The PDK used here is IHP SG13G2 with a modified .lib file: the timing, capacitance and power values were changed, while the .lef, .gds and wire RC files are unchanged. All results below are for the modified .lib, and differ from what the original PDK gives.

`src/rtl/seq_multiplier_n.sv`:
```
// Sequential shift-add multiplier: one multiplier bit per clock, WIDTH-cycle fixed latency.
// Define SEQ_MULT_SIGNED_EN to treat io_A/io_B as two's complement (sign-magnitude internally).
module seq_multiplier_n #(
   parameter int WIDTH = 4
) (
   input  logic               io_clk,
   input  logic               io_rst,
   input  logic               io_start,
   input  logic [WIDTH-1:0]   io_A,
   input  logic [WIDTH-1:0]   io_B,
   output logic               io_busy,
   output logic               io_done,
   output logic [2*WIDTH-1:0] io_Product
);

   localparam int PW = 2 * WIDTH;
   localparam int CW = $clog2(WIDTH) + 1;

   typedef enum logic [1:0] {
      S_IDLE = 2'd0,
      S_BUSY = 2'd1,
      S_DONE = 2'd2
   } state_t;

   state_t           r_state;
   state_t           w_next;
   logic [PW-1:0]    r_mcand;
   logic [PW-1:0]    r_acc;
   logic [PW-1:0]    r_prod;
   logic [PW-1:0]    w_acc_sum;
   logic [PW-1:0]    w_result;
   logic [WIDTH-1:0] r_mplier;
   logic [WIDTH-1:0] w_a_mag;
   logic [WIDTH-1:0] w_b_mag;
   logic [CW-1:0]    r_cnt;
   logic             w_accept;
   logic             w_last;

   // Valid/ready: a request is taken on any edge where io_start=1 and the block is not BUSY.
   assign w_accept  = io_start && (r_state != S_BUSY);
   assign w_last    = (r_cnt == CW'(WIDTH - 1));
   assign w_acc_sum = r_acc + (r_mplier[0] ? r_mcand : '0);

`ifdef SEQ_MULT_SIGNED_EN
   logic r_sign;

   // Negating the most-negative value yields the same bit pattern, which is its correct magnitude.
   assign w_a_mag  = io_A[WIDTH-1] ? -io_A : io_A;
   assign w_b_mag  = io_B[WIDTH-1] ? -io_B : io_B;
   assign w_result = r_sign ? -w_acc_sum : w_acc_sum;

   always_ff @(posedge io_clk or posedge io_rst) begin
      if (io_rst) begin
         r_sign <= 1'b0;
      end else if (w_accept) begin
         r_sign <= io_A[WIDTH-1] ^ io_B[WIDTH-1];
      end
   end
`else
   assign w_a_mag  = io_A;
   assign w_b_mag  = io_B;
   assign w_result = w_acc_sum;
`endif

   always_ff @(posedge io_clk or posedge io_rst) begin
      if (io_rst) begin
         r_state <= S_IDLE;
      end else begin
         r_state <= w_next;
      end
   end

   always_comb begin
      w_next  = r_state;
      io_busy = 1'b0;
      io_done = 1'b0;
      case (r_state)
         S_IDLE: begin
            if (io_start) w_next = S_BUSY;
         end
         S_BUSY: begin
            io_busy = 1'b1;
            if (w_last) w_next = S_DONE;
         end
         S_DONE: begin
            io_done = 1'b1;
            w_next  = io_start ? S_BUSY : S_IDLE;
         end
         default: w_next = S_IDLE;
      endcase
   end

   // The final iteration's sum goes straight to the product register, so no partial sum is ever visible.
   always_ff @(posedge io_clk or posedge io_rst) begin
      if (io_rst) begin
         r_mcand  <= '0;
         r_mplier <= '0;
         r_acc    <= '0;
         r_cnt    <= '0;
         r_prod   <= '0;
      end else if (w_accept) begin
         r_mcand  <= PW'(w_a_mag);
         r_mplier <= w_b_mag;
         r_acc    <= '0;
         r_cnt    <= '0;
      end else if (r_state == S_BUSY) begin
         r_acc    <= w_acc_sum;
         r_mcand  <= r_mcand << 1;
         r_mplier <= r_mplier >> 1;
         r_cnt    <= r_cnt + CW'(1);
         if (w_last) r_prod <= w_result;
      end
   end

   assign io_Product = r_prod;

endmodule

```
`config.mk`:
```
export PLATFORM = ihp-sg13g2
export DESIGN_NAME = seq_multiplier_n
export DESIGN_NICKNAME = d
export VERILOG_FILES = /design/src/rtl/seq_multiplier_n.sv
export SDC_FILE = /design/constraint.sdc
export NUM_CORES = 1
export LEC_CHECK = 0
export ABC_AREA = 1
export BUFFER_PORTS_ARGS = -buffer_cell sg13g2_buf_2
export CAP_MARGIN = 20
export CORE_UTILIZATION = 30
export DETAILED_ROUTE_END_ITERATION = 6
export LIB_FILES = /design/modified/sg13g2_stdcell_typ_1p20V_25C.lib
export PLACE_DENSITY = 0.59
export RECOVER_POWER = 25
export SLEW_MARGIN = 20
export SYNTH_ARGS = -nofsm -noshare
export SYNTH_HDL_FRONTEND = slang
export SYNTH_SLANG_ARGS = --single-unit
```
`constraint.sdc`:
```
create_clock -name io_clk -period 1.1 [get_ports io_clk]
set_input_delay 0.165 -clock io_clk [delete_from_list [all_inputs] [get_ports io_clk]]
set_output_delay 0.165 -clock io_clk [all_outputs]
set_load 0.01 [all_outputs]
```
`ihp-sg13g2_excerpts/config.mk`:
```
# Some lines of ihp-sg13g2/config.mk
# The design's config.mk overrides what is set with ?=.
export DONT_USE_CELLS += \
sg13g2_lgcp_1 \
sg13g2_sighold \
sg13g2_slgcp_1 \
sg13g2_dfrbp_2
export IO_PLACER_V ?= Metal2
export IO_PLACER_H ?= Metal3
export MIN_ROUTING_LAYER    ?= Metal2
export MAX_ROUTING_LAYER    ?= Metal5
```
`ihp-sg13g2_excerpts/tech.lef`:
```
# Some lines of ihp-sg13g2/lef/sg13g2_tech.lef
LAYER Metal1
  TYPE ROUTING ;
  DIRECTION HORIZONTAL ;
  PITCH 0.42 ;
  WIDTH 0.16 ;
END Metal1
LAYER Metal2
  TYPE ROUTING ;
  DIRECTION VERTICAL ;
  PITCH 0.48 ;
  WIDTH 0.20 ;
END Metal2
LAYER Metal3
  TYPE ROUTING ;
  DIRECTION HORIZONTAL ;
  PITCH 0.42 ;
  WIDTH 0.20 ;
END Metal3
LAYER Metal4
  TYPE ROUTING ;
  DIRECTION VERTICAL ;
  PITCH 0.48 ;
  WIDTH 0.20 ;
END Metal4
LAYER Metal5
  TYPE ROUTING ;
  DIRECTION HORIZONTAL ;
  PITCH 0.42 ;
  WIDTH 0.20 ;
END Metal5
# Some lines of ihp-sg13g2/lef/sg13g2_stdcell.lef
SITE CoreSite
  CLASS CORE ;
  SIZE 0.48 BY 3.78 ;
END CoreSite
```
`ihp-sg13g2_excerpts/setRC.tcl`:
```
# Some lines of ihp-sg13g2/setRC.tcl
# Resistance in kohm and capacitance in pF, per um of wire. Final timing uses extracted values instead.
set_layer_rc -layer Metal2 -resistance 2.53519E-03 -capacitance 1.69121E-04
set_layer_rc -layer Metal3 -resistance 1.54329E-03 -capacitance 1.82832E-04
set_layer_rc -layer Metal4 -resistance 6.31424E-04 -capacitance 1.66454E-04
set_layer_rc -layer Metal5 -resistance 6.84051E-04 -capacitance 8.57431E-05
set_wire_rc -signal -resistance 2.07259E-03 -capacitance 1.73072E-04
set_wire_rc -clock -resistance 2.48603E-03 -capacitance 1.44812E-04
```
`ihp-sg13g2_excerpts/modified/cells.lib`:
```
/* modified .lib: these are not the original PDK's values */
/* Excerpt of the modified library that the flow read. It holds, for a selection of cell families,
   the type with the most total area after synthesis of the first run. Some cells of the worst setup
   path after synthesis of the first run are included. Delay tables are given for some arcs of that
   path, cut to the rows and columns near its slews and loads. Of an arc's conditions, only those
   that set its delay on the path are kept. The other tables are samples, cut to their first index
   points. Everything else is left out. */
/* /design/modified/sg13g2_stdcell_typ_1p20V_25C.lib (modified) */
library (sg13g2_stdcell_typ_1p20V_25C) {
  delay_model : table_lookup;
  capacitive_load_unit (1,pf);
  leakage_power_unit : "1pW";
  time_unit : "1ns";
  voltage_unit : "1V";
  nom_voltage : 1.2;
  power_lut_template (POWER_7x7ds1) {
    variable_1 : input_transition_time;
    variable_2 : total_output_net_capacitance;
  }
  lu_table_template (TIMING_DELAY_7x7ds1) {
    variable_1 : input_net_transition;
    variable_2 : total_output_net_capacitance;
  }
  power_lut_template (passive_POWER_7x1ds1) {
    variable_1 : input_transition_time;
  }
  cell (sg13g2_a21o_1) {
    area : 12.7008;
    cell_leakage_power : 147.215;
    pin (X) {
      direction : "output";
      function : "((A1*A2)+B1)";
      timing () {
        related_pin : "A1";
        timing_sense : positive_unate;
        timing_type : combinational;
        when : "!B1";
        cell_rise (TIMING_DELAY_7x7ds1) {
          index_1 ("0.0186, 0.0966");
          index_2 ("0.001, 0.0234, 0.039");
          values ( \
            "0.0549227, 0.102993, 0.132922", \
            "0.0793172, 0.127472, 0.157387" \
          );
        }
      }
    }
    pin (A1) {
      direction : "input";
      capacitance : 0.00263605;
    }
    pin (A2) {
      direction : "input";
      capacitance : 0.00272312;
    }
    pin (B1) {
      direction : "input";
      capacitance : 0.00255268;
    }
  }
  cell (sg13g2_and2_1) {
    area : 9.072;
    cell_leakage_power : 86.6943;
    pin (X) {
      direction : "output";
      function : "(A*B)";
      timing () {
        related_pin : "A";
        timing_sense : positive_unate;
        timing_type : combinational;
        cell_rise (TIMING_DELAY_7x7ds1) {
          index_1 ("0.0186, 0.0966, 0.174");
          index_2 ("0.001, 0.0234, 0.039");
          values ( \
            "0.0483972, 0.0986099, 0.130513", \
            "0.0718957, 0.122819, 0.154667", \
            "0.087316, 0.138842, 0.170855" \
          );
        }
      }
    }
    pin (A) {
      direction : "input";
      capacitance : 0.00175437;
    }
    pin (B) {
      direction : "input";
      capacitance : 0.00174992;
    }
  }
  cell (sg13g2_buf_16) {
    area : 45.36;
    cell_leakage_power : 1122.17;
    pin (X) {
      direction : "output";
      function : "A";
      timing () {
        related_pin : "A";
        timing_sense : positive_unate;
        timing_type : combinational;
        cell_rise (TIMING_DELAY_7x7ds1) {
          index_1 ("0.0186, 0.0966");
          index_2 ("0.001, 0.3744");
          values ( \
            "0.0509323, 0.118247", \
            "0.0851851, 0.153586" \
          );
        }
      }
    }
    pin (A) {
      direction : "input";
      capacitance : 0.0129579;
    }
  }
  cell (sg13g2_dfrbpq_1) {
    area : 48.9888;
    cell_leakage_power : 331.835;
    pin (Q) {
      direction : "output";
      function : "IQ";
      timing () {
        related_pin : "CLK";
        timing_sense : non_unate;
        timing_type : rising_edge;
        cell_rise (TIMING_DELAY_7x7ds1) {
          index_1 ("0.0186, 0.0966, 0.174");
          index_2 ("0.001, 0.0234");
          values ( \
            "0.0797191, 0.112994", \
            "0.0988803, 0.132448", \
            "0.111972, 0.145478" \
          );
        }
      }
    }
    pin (CLK) {
      direction : "input";
      capacitance : 0.00188338;
      internal_power () {
        rise_power (passive_POWER_7x1ds1) {
          index_1 ("0.0186, 0.0966, 0.174");
          values ( \
            "0.0100526, 0.00970106, 0.00972508" \
          );
        }
      }
    }
    pin (D) {
      direction : "input";
      capacitance : 0.000965342;
    }
    pin (RESET_B) {
      direction : "input";
      capacitance : 0.00345893;
    }
    ff (IQ,IQN) {
      clear : "RESET_B'";
      clocked_on : "CLK";
      next_state : "D";
    }
  }
  cell (sg13g2_inv_1) {
    area : 5.4432;
    cell_leakage_power : 34.6518;
    pin (Y) {
      direction : "output";
      function : "!(A)";
      timing () {
        related_pin : "A";
        timing_sense : negative_unate;
        timing_type : combinational;
        cell_rise (TIMING_DELAY_7x7ds1) {
          index_1 ("0.0186, 0.0966, 0.174");
          index_2 ("0.001, 0.0234");
          values ( \
            "0.0111049, 0.0458443", \
            "0.02151, 0.0687847", \
            "0.026708, 0.0869562" \
          );
        }
      }
    }
    pin (A) {
      direction : "input";
      capacitance : 0.00263805;
    }
  }
  cell (sg13g2_mux2_1) {
    area : 18.144;
    cell_leakage_power : 197.071;
    pin (X) {
      direction : "output";
      function : "(!S*A0)+(S*A1)";
      timing () {
        related_pin : "A0";
        timing_sense : positive_unate;
        timing_type : combinational;
        cell_rise (TIMING_DELAY_7x7ds1) {
          index_1 ("0.0186, 0.0966, 0.174");
          index_2 ("0.001, 0.0234, 0.039");
          values ( \
            "0.0474351, 0.0898365, 0.116489", \
            "0.068758, 0.111359, 0.138069", \
            "0.083268, 0.126405, 0.153201" \
          );
        }
      }
    }
    pin (A0) {
      direction : "input";
      capacitance : 0.00289177;
    }
    pin (A1) {
      direction : "input";
      capacitance : 0.00299999;
    }
    pin (S) {
      direction : "input";
      capacitance : 0.00525232;
    }
  }
  cell (sg13g2_nand2_1) {
    area : 7.2576;
    cell_leakage_power : 59.3093;
    pin (Y) {
      direction : "output";
      function : "!(A*B)";
      internal_power () {
        related_pin : "B";
        rise_power (POWER_7x7ds1) {
          index_1 ("0.0186, 0.0966, 0.174");
          index_2 ("0.001, 0.0234, 0.039");
          values ( \
            "0.00130434, 0.001403, 0.00138649", \
            "0.00120234, 0.00131197, 0.00131545", \
            "0.00128013, 0.00127074, 0.00129555" \
          );
        }
      }
    }
    pin (A) {
      direction : "input";
      capacitance : 0.00230874;
    }
    pin (B) {
      direction : "input";
      capacitance : 0.0023825;
    }
  }
  cell (sg13g2_nand2_2) {
    area : 10.8864;
    pin (Y) {
      direction : "output";
      function : "!(A*B)";
      timing () {
        related_pin : "A";
        timing_sense : negative_unate;
        timing_type : combinational;
        cell_fall (TIMING_DELAY_7x7ds1) {
          index_1 ("0.0186, 0.0966");
          index_2 ("0.001, 0.0468");
          values ( \
            "0.0136019, 0.0629586", \
            "0.0238455, 0.0832437" \
          );
        }
      }
    }
    pin (A) {
      direction : "input";
      capacitance : 0.0044733;
    }
    pin (B) {
      direction : "input";
      capacitance : 0.0045705;
    }
  }
  cell (sg13g2_nand3_1) {
    area : 9.072;
    pin (Y) {
      direction : "output";
      function : "!(A*B*C)";
      timing () {
        related_pin : "A";
        timing_sense : negative_unate;
        timing_type : combinational;
        cell_rise (TIMING_DELAY_7x7ds1) {
          index_1 ("0.0186, 0.0966, 0.174");
          index_2 ("0.001, 0.0234");
          values ( \
            "0.0125531, 0.0437997", \
            "0.0241542, 0.0648603", \
            "0.0299108, 0.0815963" \
          );
        }
      }
    }
    pin (A) {
      direction : "input";
      capacitance : 0.00230382;
    }
    pin (B) {
      direction : "input";
      capacitance : 0.00240759;
    }
    pin (C) {
      direction : "input";
      capacitance : 0.00238334;
    }
  }
  cell (sg13g2_nor3_1) {
    area : 9.072;
    cell_leakage_power : 53.2471;
    pin (Y) {
      direction : "output";
      function : "!(A+B+C)";
      timing () {
        related_pin : "A";
        timing_sense : negative_unate;
        timing_type : combinational;
        cell_rise (TIMING_DELAY_7x7ds1) {
          index_1 ("0.0186, 0.0966, 0.174");
          index_2 ("0.001, 0.0234, 0.039");
          values ( \
            "0.0491306, 0.176385, 0.263771", \
            "0.0654976, 0.19391, 0.281569", \
            "0.0754374, 0.207797, 0.295594" \
          );
        }
      }
    }
    pin (A) {
      direction : "input";
      capacitance : 0.00286043;
    }
    pin (B) {
      direction : "input";
      capacitance : 0.00287115;
    }
    pin (C) {
      direction : "input";
      capacitance : 0.00275382;
    }
  }
  cell (sg13g2_o21ai_1) {
    area : 9.072;
    cell_leakage_power : 110.177;
    pin (Y) {
      direction : "output";
      function : "!((A1+A2)*B1)";
      timing () {
        related_pin : "A1";
        timing_sense : negative_unate;
        timing_type : combinational;
        cell_rise (TIMING_DELAY_7x7ds1) {
          index_1 ("0.0186, 0.0966, 0.174");
          index_2 ("0.001, 0.0234, 0.039");
          values ( \
            "0.0421101, 0.140885, 0.20852", \
            "0.0600694, 0.1613, 0.229113", \
            "0.0717469, 0.178772, 0.246833" \
          );
        }
      }
      internal_power () {
        related_pin : "B1";
        rise_power (POWER_7x7ds1) {
          index_1 ("0.0186, 0.0966, 0.174");
          index_2 ("0.001, 0.0234, 0.039");
          values ( \
            "0.00210589, 0.0027445, 0.00273502", \
            "0.00191518, 0.002451, 0.00249946", \
            "0.00209956, 0.00227113, 0.00244068" \
          );
        }
      }
    }
    pin (A1) {
      direction : "input";
      capacitance : 0.00279839;
    }
    pin (A2) {
      direction : "input";
      capacitance : 0.0027727;
    }
    pin (B1) {
      direction : "input";
      capacitance : 0.00266399;
    }
  }
  cell (sg13g2_or2_1) {
    area : 9.072;
    cell_leakage_power : 103.406;
    pin (X) {
      direction : "output";
      function : "(A+B)";
      timing () {
        related_pin : "A";
        timing_sense : positive_unate;
        timing_type : combinational;
        cell_rise (TIMING_DELAY_7x7ds1) {
          index_1 ("0.0186, 0.0966");
          index_2 ("0.001, 0.0234, 0.039");
          values ( \
            "0.03382, 0.0734046, 0.0994644", \
            "0.0561182, 0.0960168, 0.122108" \
          );
        }
      }
    }
    pin (A) {
      direction : "input";
      capacitance : 0.001975;
    }
    pin (B) {
      direction : "input";
      capacitance : 0.0018377;
    }
  }
  cell (sg13g2_xor2_1) {
    area : 14.5152;
    cell_leakage_power : 96.1048;
    pin (X) {
      direction : "output";
      function : "(A^B)";
      timing () {
        related_pin : "A";
        timing_sense : non_unate;
        timing_type : combinational;
        cell_rise (TIMING_DELAY_7x7ds1) {
          index_1 ("0.0186, 0.0966");
          index_2 ("0.001, 0.0234");
          values ( \
            "0.0328867, 0.106774", \
            "0.0489102, 0.12531" \
          );
        }
      }
    }
    pin (A) {
      direction : "input";
      capacitance : 0.00390678;
    }
    pin (B) {
      direction : "input";
      capacitance : 0.00349221;
    }
  }
}
```
Results with the modified .lib:
* Use of the excerpt's cells after synthesis of the first run
** Instances and area
- dfrbpq_1 :: count 33, total area 1616.6 um2
- nand2_1 :: count 47, total area 341.1 um2
- nand3_1 :: count 21, total area 190.5 um2
- o21ai_1 :: count 18, total area 163.3 um2
- inv_1 :: count 28, total area 152.4 um2
- nand2_2 :: count 11, total area 119.8 um2
- buf_16 :: count 2, total area 90.7 um2
- mux2_1 :: count 5, total area 90.7 um2
- a21o_1 :: count 5, total area 63.5 um2
- xor2_1 :: count 4, total area 58.1 um2
- and2_1 :: count 4, total area 36.3 um2
- nor3_1 :: count 1, total area 9.1 um2
- or2_1 :: count 1, total area 9.1 um2
- other types (7) :: count 10, total area 137.9 um2
- all cells :: count 190, total area 3079.0 um2

* Slew, load and delay along the worst setup path after synthesis of the first run
No wires, ideal clock.
** Start of the path
- Path type :: register -> register
- Launch clock arrival :: 0.0000 ns
** Arcs
- dfrbpq_1 :: timing arc CLK to Q, edge in and out rise to rise, input slew 0.0000 ns, load 0.0132 pF, cell delay 0.0932 ns
- buf_16 :: timing arc A to X, edge in and out rise to rise, input slew 0.0326 ns, load 0.0281 pF, cell delay 0.0620 ns
- buf_16 :: timing arc A to X, edge in and out rise to rise, input slew 0.0197 ns, load 0.0249 pF, cell delay 0.0557 ns
- a21o_1 :: timing arc A1 to X, edge in and out rise to rise, input slew 0.0184 ns, load 0.0018 pF, cell delay 0.0565 ns
- and2_1 :: timing arc A to X, edge in and out rise to rise, input slew 0.0161 ns, load 0.0064 pF, cell delay 0.0598 ns
- nand2_1 :: timing arc B to Y, edge in and out rise to fall, input slew 0.0290 ns, load 0.0044 pF, cell delay 0.0258 ns
- nand2_2 :: timing arc A to Y, edge in and out fall to rise, input slew 0.0186 ns, load 0.0064 pF, cell delay 0.0139 ns
- nand2_2 :: timing arc A to Y, edge in and out rise to fall, input slew 0.0146 ns, load 0.0090 pF, cell delay 0.0216 ns
- nand2_2 :: timing arc A to Y, edge in and out fall to rise, input slew 0.0193 ns, load 0.0046 pF, cell delay 0.0126 ns
- nand2_2 :: timing arc A to Y, edge in and out rise to fall, input slew 0.0137 ns, load 0.0091 pF, cell delay 0.0216 ns
- nand3_1 :: timing arc A to Y, edge in and out fall to rise, input slew 0.0206 ns, load 0.0050 pF, cell delay 0.0184 ns
- nand3_1 :: timing arc B to Y, edge in and out rise to fall, input slew 0.0204 ns, load 0.0044 pF, cell delay 0.0365 ns
- nand2_2 :: timing arc A to Y, edge in and out fall to rise, input slew 0.0300 ns, load 0.0010 pF, cell delay 0.0113 ns
** End of the path
- Arrival :: 0.4889 ns
- Data required time :: 1.0431 ns
- Slack :: 0.5542 ns

Results with the modified .lib:
==> metrics.txt, run 1 <==
max-slew violations=0; period utilization=0.675; GRT Overall Usage=0.0411; syn_area_per_cell=16.2 µm²; register area share after synthesis=0.525; worst-path fanout max=8; commonest non-fill, non-tap cells in the layout=nand2_1, dfrbpq_1, inv_1, buf_2, nand3_1; TritonCTS clock tree=done; n_taps=0; die width=136 µm; initial DRC count=46; Max IR drop VDD=0.0134 V; final total power=3.66 mW; Ys Warns=1; Mapped Cells=190; Cell variety after synth=20; worst slew pin tran=0.203 ns; CTS Buf Count=9; Routed Antenna Nets=0; hpwl dp=3680 µm; Metal3 GRT Util=0.0709; syn_nets=201; RSZ-0062 raised after global routing=no; Hold Buf Count CTS=0; Setup TNS=0 ns; CP startpoint=r_mplier[0]$_DFFE_PP0P_; worst min path class=primary input to flop; # fillers=656; Starting Density=0.311; die extent in y=136 µm; Skew-Pair Late Insertion Delay=0.19 ns; R2R Path Start=r_mplier[0]$_DFFE_PP0P_; core area=0.00991 mm²; Pleak=234 nW; Port Buffers=20; Crit path required time=1.23 ns; cells on worst reg2reg path=15; pwr/cell area=1080 mW/mm²; most common cell after layout, fill and taps aside=nand2_1; post-cts resize count=0; antenna violations before repair=0; Max Fclk=1350 MHz; synth-to-layout area growth=10.1%; post-DR vias/cell=5.35; Sink Count=33; clock skew=0.00638 ns; Worst R2R End=io_Product[7]$_DFFE_PP0P_; drt drc=0; Mapped Area=0.00308 mm²; grt Metal2 use=0.0962; WHS=0.0832 ns; R2R setup slack=0.36 ns; via count=1,246; Die Footprint=0.0186 mm²; final setup violation count=0; crit path kind=flop to flop; status=complete, no violations; CP arrival=0.87 ns; clock-pin slew on the worst setup and hold paths=0.03 ns; root buf cell=buf_4; worst rel slew slack=0.919; # Max-Cap Violations=0; vias in the first global route=1,335; routed wire length=4910 µm; Startpoint Class=flop; ant diodes=0; Final Hold Fails=0; largest net degree at the start of global routing=9; Critical Path End=io_Product[7]$_DFFE_PP0P_; CP Capture Type=flop; Row Count=26; Most Used Layer, Global Route=Metal2; Max Root-Sink Buffers=2; post-layout min period=0.742 ns; setup repair bufs after CTS=0; total global routing overflow=0; drt wl/cell=21.1 µm; routability cong.=0.456; pins over their fanout limit=0; Synth Register Bits=33; nets=239; I/O Pins=21; H-tree depth=3; first-pass GRT wire length=8210 µm; share of cells above drive strength 1=0.206; GRT Metal4 Usage=0; total iterations of the first detailed-routing run=4
## report_power, final
part / internal [mW] / total (mW) / switching (mW)
Combinational: 0.369 / 0.913 / 0.544
Clock: 0.294 / 0.540 / 0.246
Sequential: 2.05 / 2.21 / 0.161
## cell usage after synthesis, drive strengths merged
cell type / n / area share
nand2: 58 / 0.15
dfrbpq: 33 / 0.53
inv: 29 / 0.052
nand3: 21 / 0.062
o21ai: 18 / 0.053
a21o: 5 / 0.021
buf: 5 / 0.049
mux2: 5 / 0.029
and2: 4 / 0.012
xor2: 4 / 0.019
xnor2: 3 / 0.014
a21oi: 1 / 0.0029
nand2b: 1 / 0.0029
nor2: 1 / 0.0024
nor3: 1 / 0.0029
or2: 1 / 0.0029
## area by class of cell
class                   count  area, µm²  share of cell area
flip-flops and latches     33       1620               0.477
inverters                  29        160              0.0471
repair buffers             32        269              0.0792
clock buffers              16        194              0.0573
multi-input cells         123       1150               0.339
## logic make-up after synthesis
| group | Yosys count | share of synthesized area |
|---|---|---|
| and+or+nand+nor | 87 | 0.235 |
| buffers and inverters | 34 | 0.101 |
| DFF | 33 | 0.525 |
| AOI/OAI and AO/OA | 24 | 0.0766 |
| xor gates and xnor gates | 7 | 0.0330 |
| muxes | 5 | 0.0295 |
## stage by stage
stage / cells / util / instance area (µm²) / worst slack, ns
finish: 233 / 0.342 / 3390 / 0.358
floorplan: 190 / - / 3080 / 0.554
global placement: 217 / 0.323 / 3200 / 0.396
detailed placement: 217 / 0.323 / 3200 / 0.367
global route: 233 / 0.342 / 3390 / 0.270
CTS: 233 / 0.342 / 3390 / 0.357
## sequential cells by signal, summed over array words and instances, names as in the netlist
| register | flops |
|---|---|
| r_state | 2 |
| r_acc | 8 |
| r_mplier | 4 |
| io_Product | 8 |
| r_mcand | 8 |
| r_cnt | 3 |
## layer usage
layer,vias up,wire length [µm]
Metal1,707,-
Metal5,-,0
Metal4,0,18
Metal3,4,2210
Metal2,535,2690
## worst max-delay path, cell delays in order (launching register included)
cell,delay (ns)
dfrbpq_1,0.11
buf_1,0.09
buf_1,0.14
nand3_1,0.06
and2_1,0.07
nand2_2,0.02
nand2_2,0.02
nand2_1,0.02
nand2_2,0.02
nand2_2,0.02
nand2_2,0.02
nand2_2,0.02
nand2_1,0.02
nand2_2,0.01
nand3_1,0.03
nand2_2,0.01
## worst min-delay path by stage
stage / end / slack, ns / from / depth (start not counted)
after floorplan: r_state[0]$_DFFE_PP0P_ / 0.13 / r_state[0]$_DFFE_PP0P_ / 1
after global placement: io_Product[7]$_DFFE_PP0P_ / 0.13 / io_Product[7]$_DFFE_PP0P_ / 2
after detailed placement: io_Product[7]$_DFFE_PP0P_ / 0.13 / io_Product[7]$_DFFE_PP0P_ / 2
after CTS: r_mcand[2]$_DFFE_PP0P_ / 0.08 / io_A[2] / 3
after global routing: r_mcand[2]$_DFFE_PP0P_ / 0.06 / io_A[2] / 3
final: r_mcand[2]$_DFFE_PP0P_ / 0.08 / io_A[2] / 3
(Power assumes the default switching activity.)
==> run 2: changes to the inputs <==
clock period = 0.8 ns   (was 1.1 ns; I/O delays follow)
Results with the modified .lib:
==> metrics.txt, run 2 (synthesis gave the netlist of run 1 again) <==
status=complete, no violations; largest net degree at the start of global routing=9; Port Buffers=20; CP delay by family, top=buffers and inverters; max-slew violations=0; period utilization=0.863; synth-to-layout area growth=11.0%; nets=243; post-cts resize count=0; Startpoint Class=flop; Crit path required time=0.68 ns; worst-path fanout max=8; CP Capture Type=output pin; worst min path class=primary input to flop; total global routing overflow=0; Slowest-stage cell, CP=dfrbpq_1; routability cong.=0.456; Starting Density=0.311; Critical Path, Cell by Cell=nand2_1, inv_2, buf_1, buf_2; worst slew pin tran=0.202 ns; die width=136 µm; worst rel slew slack=0.920; Hold Buf Count CTS=0; # Max-Cap Violations=0; drt wl/cell=20.5 µm; commonest non-fill, non-tap cells in the layout=nand2_1, dfrbpq_1, inv_1, buf_2, nand3_1; drt drc=0; most common cell after layout, fill and taps aside=nand2_1; n_taps=0; Pleak=234 nW; Routed Antenna Nets=0; Row Count=26; total iterations of the first detailed-routing run=4; Final Hold Fails=0; TritonCTS clock tree=done; routed wire length=4850 µm; clock skew=0.00322 ns; pwr/cell area=1480 mW/mm²; core area=0.00991 mm²; CP arrival=0.57 ns; clock-pin slew on the worst setup and hold paths=0.03 ns; GRT Overall Usage=0.0407; vias in the first global route=1,358; R2R setup slack=0.17 ns; CTS Buf Count=9; crit path kind=flop to output pin; CP bufs+invs=3; post-layout min period=0.690 ns; Die Footprint=0.0186 mm²; Skew-Pair Late Insertion Delay=0.19 ns; ant diodes=0; Max Fclk=1450 MHz; initial DRC count=73; Max IR drop VDD=0.0154 V; Sink Count=33; I/O Pins=21; # fillers=660; Setup TNS=0 ns; setup repair bufs after CTS=0; share of cells above drive strength 1=0.203; RSZ-0062 raised after global routing=no; placed cell count=221; via count=1,272; root buf cell=buf_4; hpwl dp=3710 µm; pins over their fanout limit=0; final setup violation count=0; die extent in y=136 µm; H-tree depth=3; antenna violations before repair=0; post-DR vias/cell=5.37; slowest stage delay, CP=0.10 ns; first-pass GRT wire length=8060 µm; Max Root-Sink Buffers=2; Non-Filler Instances=237
run 2: cell count changes in the layout (fill, tap and decap cells not counted):
cell / previous run / this run
buf_1: 12 / 16
run 2: layout make-up:
class / count / area [µm²] / share of cell area
Timing Repair Buffer: 36 / 298 / 0.0870
Multi-Input combinational cell: 123 / 1150 / 0.337
Inverter: 29 / 160 / 0.0467
Clock buffer: 16 / 194 / 0.0568
Sequential cell: 33 / 1620 / 0.473
run 2: final timing paths:
check | to | start | cells after the start
setup reg to reg | io_Product[7]$_DFFE_PP0P_ | r_mplier[0]$_DFFE_PP0P_ | 14
hold reg to reg | io_Product[7]$_DFFE_PP0P_ | io_Product[7]$_DFFE_PP0P_ | 2
min in group asynchronous | r_mcand[2]$_DFFE_PP0P_ | io_rst | 3
hold / removal | r_mcand[2]$_DFFE_PP0P_ | io_A[2] | 3
setup / recovery | io_busy | r_state[0]$_DFFE_PP0P_ | 4
max in group asynchronous | io_Product[7]$_DFFE_PP0P_ | io_rst | 3
run 2: worst min-delay path, delay by kind of cell:
| family | cells | cell delay, ns |
|---|---|---|
| and+or+nand+nor | 2 | 0.04 |
| buffers and inverters | 1 | 0.05 |
run 2: report_power, final:
part / switching, mW / internal (mW)
Combinational: 0.745 / 0.518
Sequential: 0.228 / 2.82
Clock: 0.331 / 0.404
run 2: stage by stage:
| stage | instance area (µm²) | worst slack [ns] | power [mW] | hold WS, ns | utilization |
|---|---|---|---|---|---|
| after CTS | 3420 | 0.0855 | 5.13 | 0.0227 | 0.345 |
| after global placement | 3220 | 0.175 | 4.33 | 0.134 | 0.325 |
| after detailed placement | 3220 | 0.168 | 4.36 | 0.136 | 0.325 |
| final | 3420 | 0.110 | 5.04 | 0.0348 | 0.345 |
| after floorplan | 3080 | 0.254 | 4.07 | 0.128 | - |
| after global routing | 3420 | 0.0252 | 5.45 | 0.0168 | 0.345 |
run 2: metal layers:
layer	global-route usage	vias to the layer above	routed length, µm
Metal5	0	-	0
Metal2	0.0990	542	2540
Metal1	-	718	-
Metal3	0.0670	12	2260
Metal4	0.000509	0	44
==> run 3: changes to the inputs <==
ABC_AREA = 0   (was 1)
PLACE_DENSITY = 0.58   (was 0.59)
Results with the modified .lib:
==> metrics.txt, run 3 <==
final setup violation count=0; max-slew violations=0; register area share after synthesis=0.450; Critical Path End=io_busy; routed wire length=6000 µm; I/O Pins=21; clock skew=0.00424 ns; CP arrival=0.61 ns; Slowest-stage cell, CP=buf_4; vias in the first global route=1,695; Worst R2R End=r_acc[4]$_DFFE_PP0P_; Starting Density=0.312; worst-path fanout max=8; syn_nets=252; pwr/cell area=1480 mW/mm²; share of cells above drive strength 1=0.144; Mapped Area=0.00359 mm²; Pleak=270 nW; CP startpoint=r_state[0]$_DFFE_PP0P_; TritonCTS clock tree=done; R2R setup slack=0.12 ns; syn_area_per_cell=14.9 µm²; Ys Warns=1; period utilization=0.907; R2R Path Start=r_acc[1]$_DFFE_PP0P_; Levels on crit path=5; total global routing overflow=0; Multi-input gate area=0.00174 mm²; Startpoint Class=flop; Final Hold Fails=0; synth-to-layout area growth=10.7%; Row Count=28; cells on worst reg2reg path=7; Routed Antenna Nets=0; worst slew pin tran=0.185 ns; post-DR vias/cell=5.87; nets=290; CP delay by family, top=buffers and inverters; GRT Overall Usage=0.0417; ys flop type=dfrbpq_1; slowest stage delay, CP=0.11 ns; Max IR drop VDD=0.0155 V; CP Capture Type=output pin; register area=0.00162 mm²; RSZ-0062 raised after global routing=no; Crit path required time=0.68 ns; Die Footprint=0.0209 mm²; first-pass GRT wire length=9990 µm; CTS Buf Count=9; Placed Area=0.00376 mm²; largest net degree at the start of global routing=9; count leader, synth=nand2_1; routability cong.=0.464; GRT Metal4 Usage=0; Port Buffers=20; setup repair bufs after CTS=0; Metal3 GRT Util=0.0684; ant diodes=0; Synth Register Bits=33; Final Util=0.345; via count=1,666; initial DRC count=62; post-layout min period=0.726 ns; die width=144 µm; drt wl/cell=21.1 µm; Cell variety after synth=30; pins over their fanout limit=0; n_taps=0; core area=0.0115 mm²; cell taking the most area after synthesis=dfrbpq_1; Skew-Pair Late Insertion Delay=0.19 ns; Setup TNS=0 ns; crit path kind=flop to output pin; H-tree depth=3; worst rel slew slack=0.926; Critical Path, Cell by Cell=nand2b_1, inv_1, buf_4, buf_8, buf_2; status=complete, no violations; clock-pin slew on the worst setup and hold paths=0.03 ns; most common cell after layout, fill and taps aside=nand2_1; Mapped Cells=241; # Max-Cap Violations=0; # fillers=782; Yosys top cell area share=0.450; grt Metal2 use=0.102; total iterations of the first detailed-routing run=4; root buf cell=buf_4; WHS=0.0422 ns; Max Fclk=1380 MHz; top post-synthesis cells by area=dfrbpq_1, o21ai_1, nand2_1; hpwl dp=4490 µm; Sink Count=33; drt drc=0; die extent in y=144 µm; antenna violations before repair=0; commonest non-fill, non-tap cells in the layout=nand2_1, dfrbpq_1, o21ai_1, buf_2, nor2_1; Final Instance Area=0.00398 mm²; Post-synth top cells=nand2_1, dfrbpq_1, o21ai_1, nor2_1, a21oi_1; worst min path class=primary input to flop; Max Root-Sink Buffers=2; Most Used Layer, Global Route=Metal2; CP bufs+invs=4
==> run 3: cell count changes after synthesis, sizes merged, moves of 8 or more <==
cell,previous run,this run
nand2b,1,13
a21oi,1,24
nand2,58,34
nor2,1,24
nand3,21,6
inv,29,8
buf,5,17
nor2b,0,8
o21ai,18,28
==> run 3: repair_timing <==
item	4_1_cts	5_1_grt
hold buffers	0	0
resized for setup	1	1
endpoints found under the setup margin	1	1
==> run 3: routing by layer <==
metal / wire length [µm] / up-vias
Metal5: 0 / -
Metal4: 41 / 0
Metal3: 2680 / 12
Metal2: 3280 / 737
Metal1: - / 917
==> run 3: worst min path at each step <==
stage | startpoint | end | slack (ns) | cells past startpoint
after floorplan | r_mplier[1]$_DFFE_PP0P_ | r_mplier[0]$_DFFE_PP0P_ | 0.13 | 2
after global placement | r_mplier[2]$_DFFE_PP0P_ | r_mplier[1]$_DFFE_PP0P_ | 0.13 | 2
after detailed placement | r_mplier[2]$_DFFE_PP0P_ | r_mplier[1]$_DFFE_PP0P_ | 0.13 | 2
after CTS | io_A[0] | r_mcand[0]$_DFFE_PP0P_ | 0.03 | 3
after global routing | io_B[3] | r_mplier[3]$_DFFE_PP0P_ | 0.03 | 3
final | io_B[3] | r_mplier[3]$_DFFE_PP0P_ | 0.04 | 3
==> run 3: worst register-to-register path, stage by stage (launching register included) <==
cell and delay (ns):
dfrbpq_1 0.11, nor2_1 0.07, o21ai_1 0.06, a21o_1 0.08
a21oi_2 0.06, mux2_2 0.12, a21o_1 0.08, mux2_1 0.06
==> run 3: logic make-up after synthesis <==
kind of cell              count (synthesis)  share of synthesized area
and+or+nand+nor                         100                      0.230
DFF                                      33                      0.450
AOI/OAI and AO/OA                        65                      0.177
muxes                                     5                     0.0257
buffers and inverters                    25                     0.0651
xor gates and xnor gates                 13                     0.0525
==> run 3: metrics by stage <==
step / cells / setup WS (ns) / power (mW)
floorplan: 241 / 0.142 / 4.63
global placement: 268 / 0.136 / 5.13
detailed placement: 268 / 0.126 / 5.15
CTS: 284 / 0.0268 / 5.96
global route: 284 / 0.00709 / 6.37
finish: 284 / 0.0741 / 5.89
==> run 3: report_power, final <==
group / internal (mW) / total, mW / switching (mW)
logic: 0.852 / 1.91 / 1.05
registers: 2.89 / 3.24 / 0.355
clock network: 0.404 / 0.748 / 0.344
==> run 3: area by class of cell <==
cell class / count / share of cell area
Multi-Input combinational cell: 183 / 0.438
Timing Repair Buffer: 44 / 0.0953
Sequential cell: 33 / 0.406
Clock buffer: 16 / 0.0488
Inverter: 8 / 0.0109
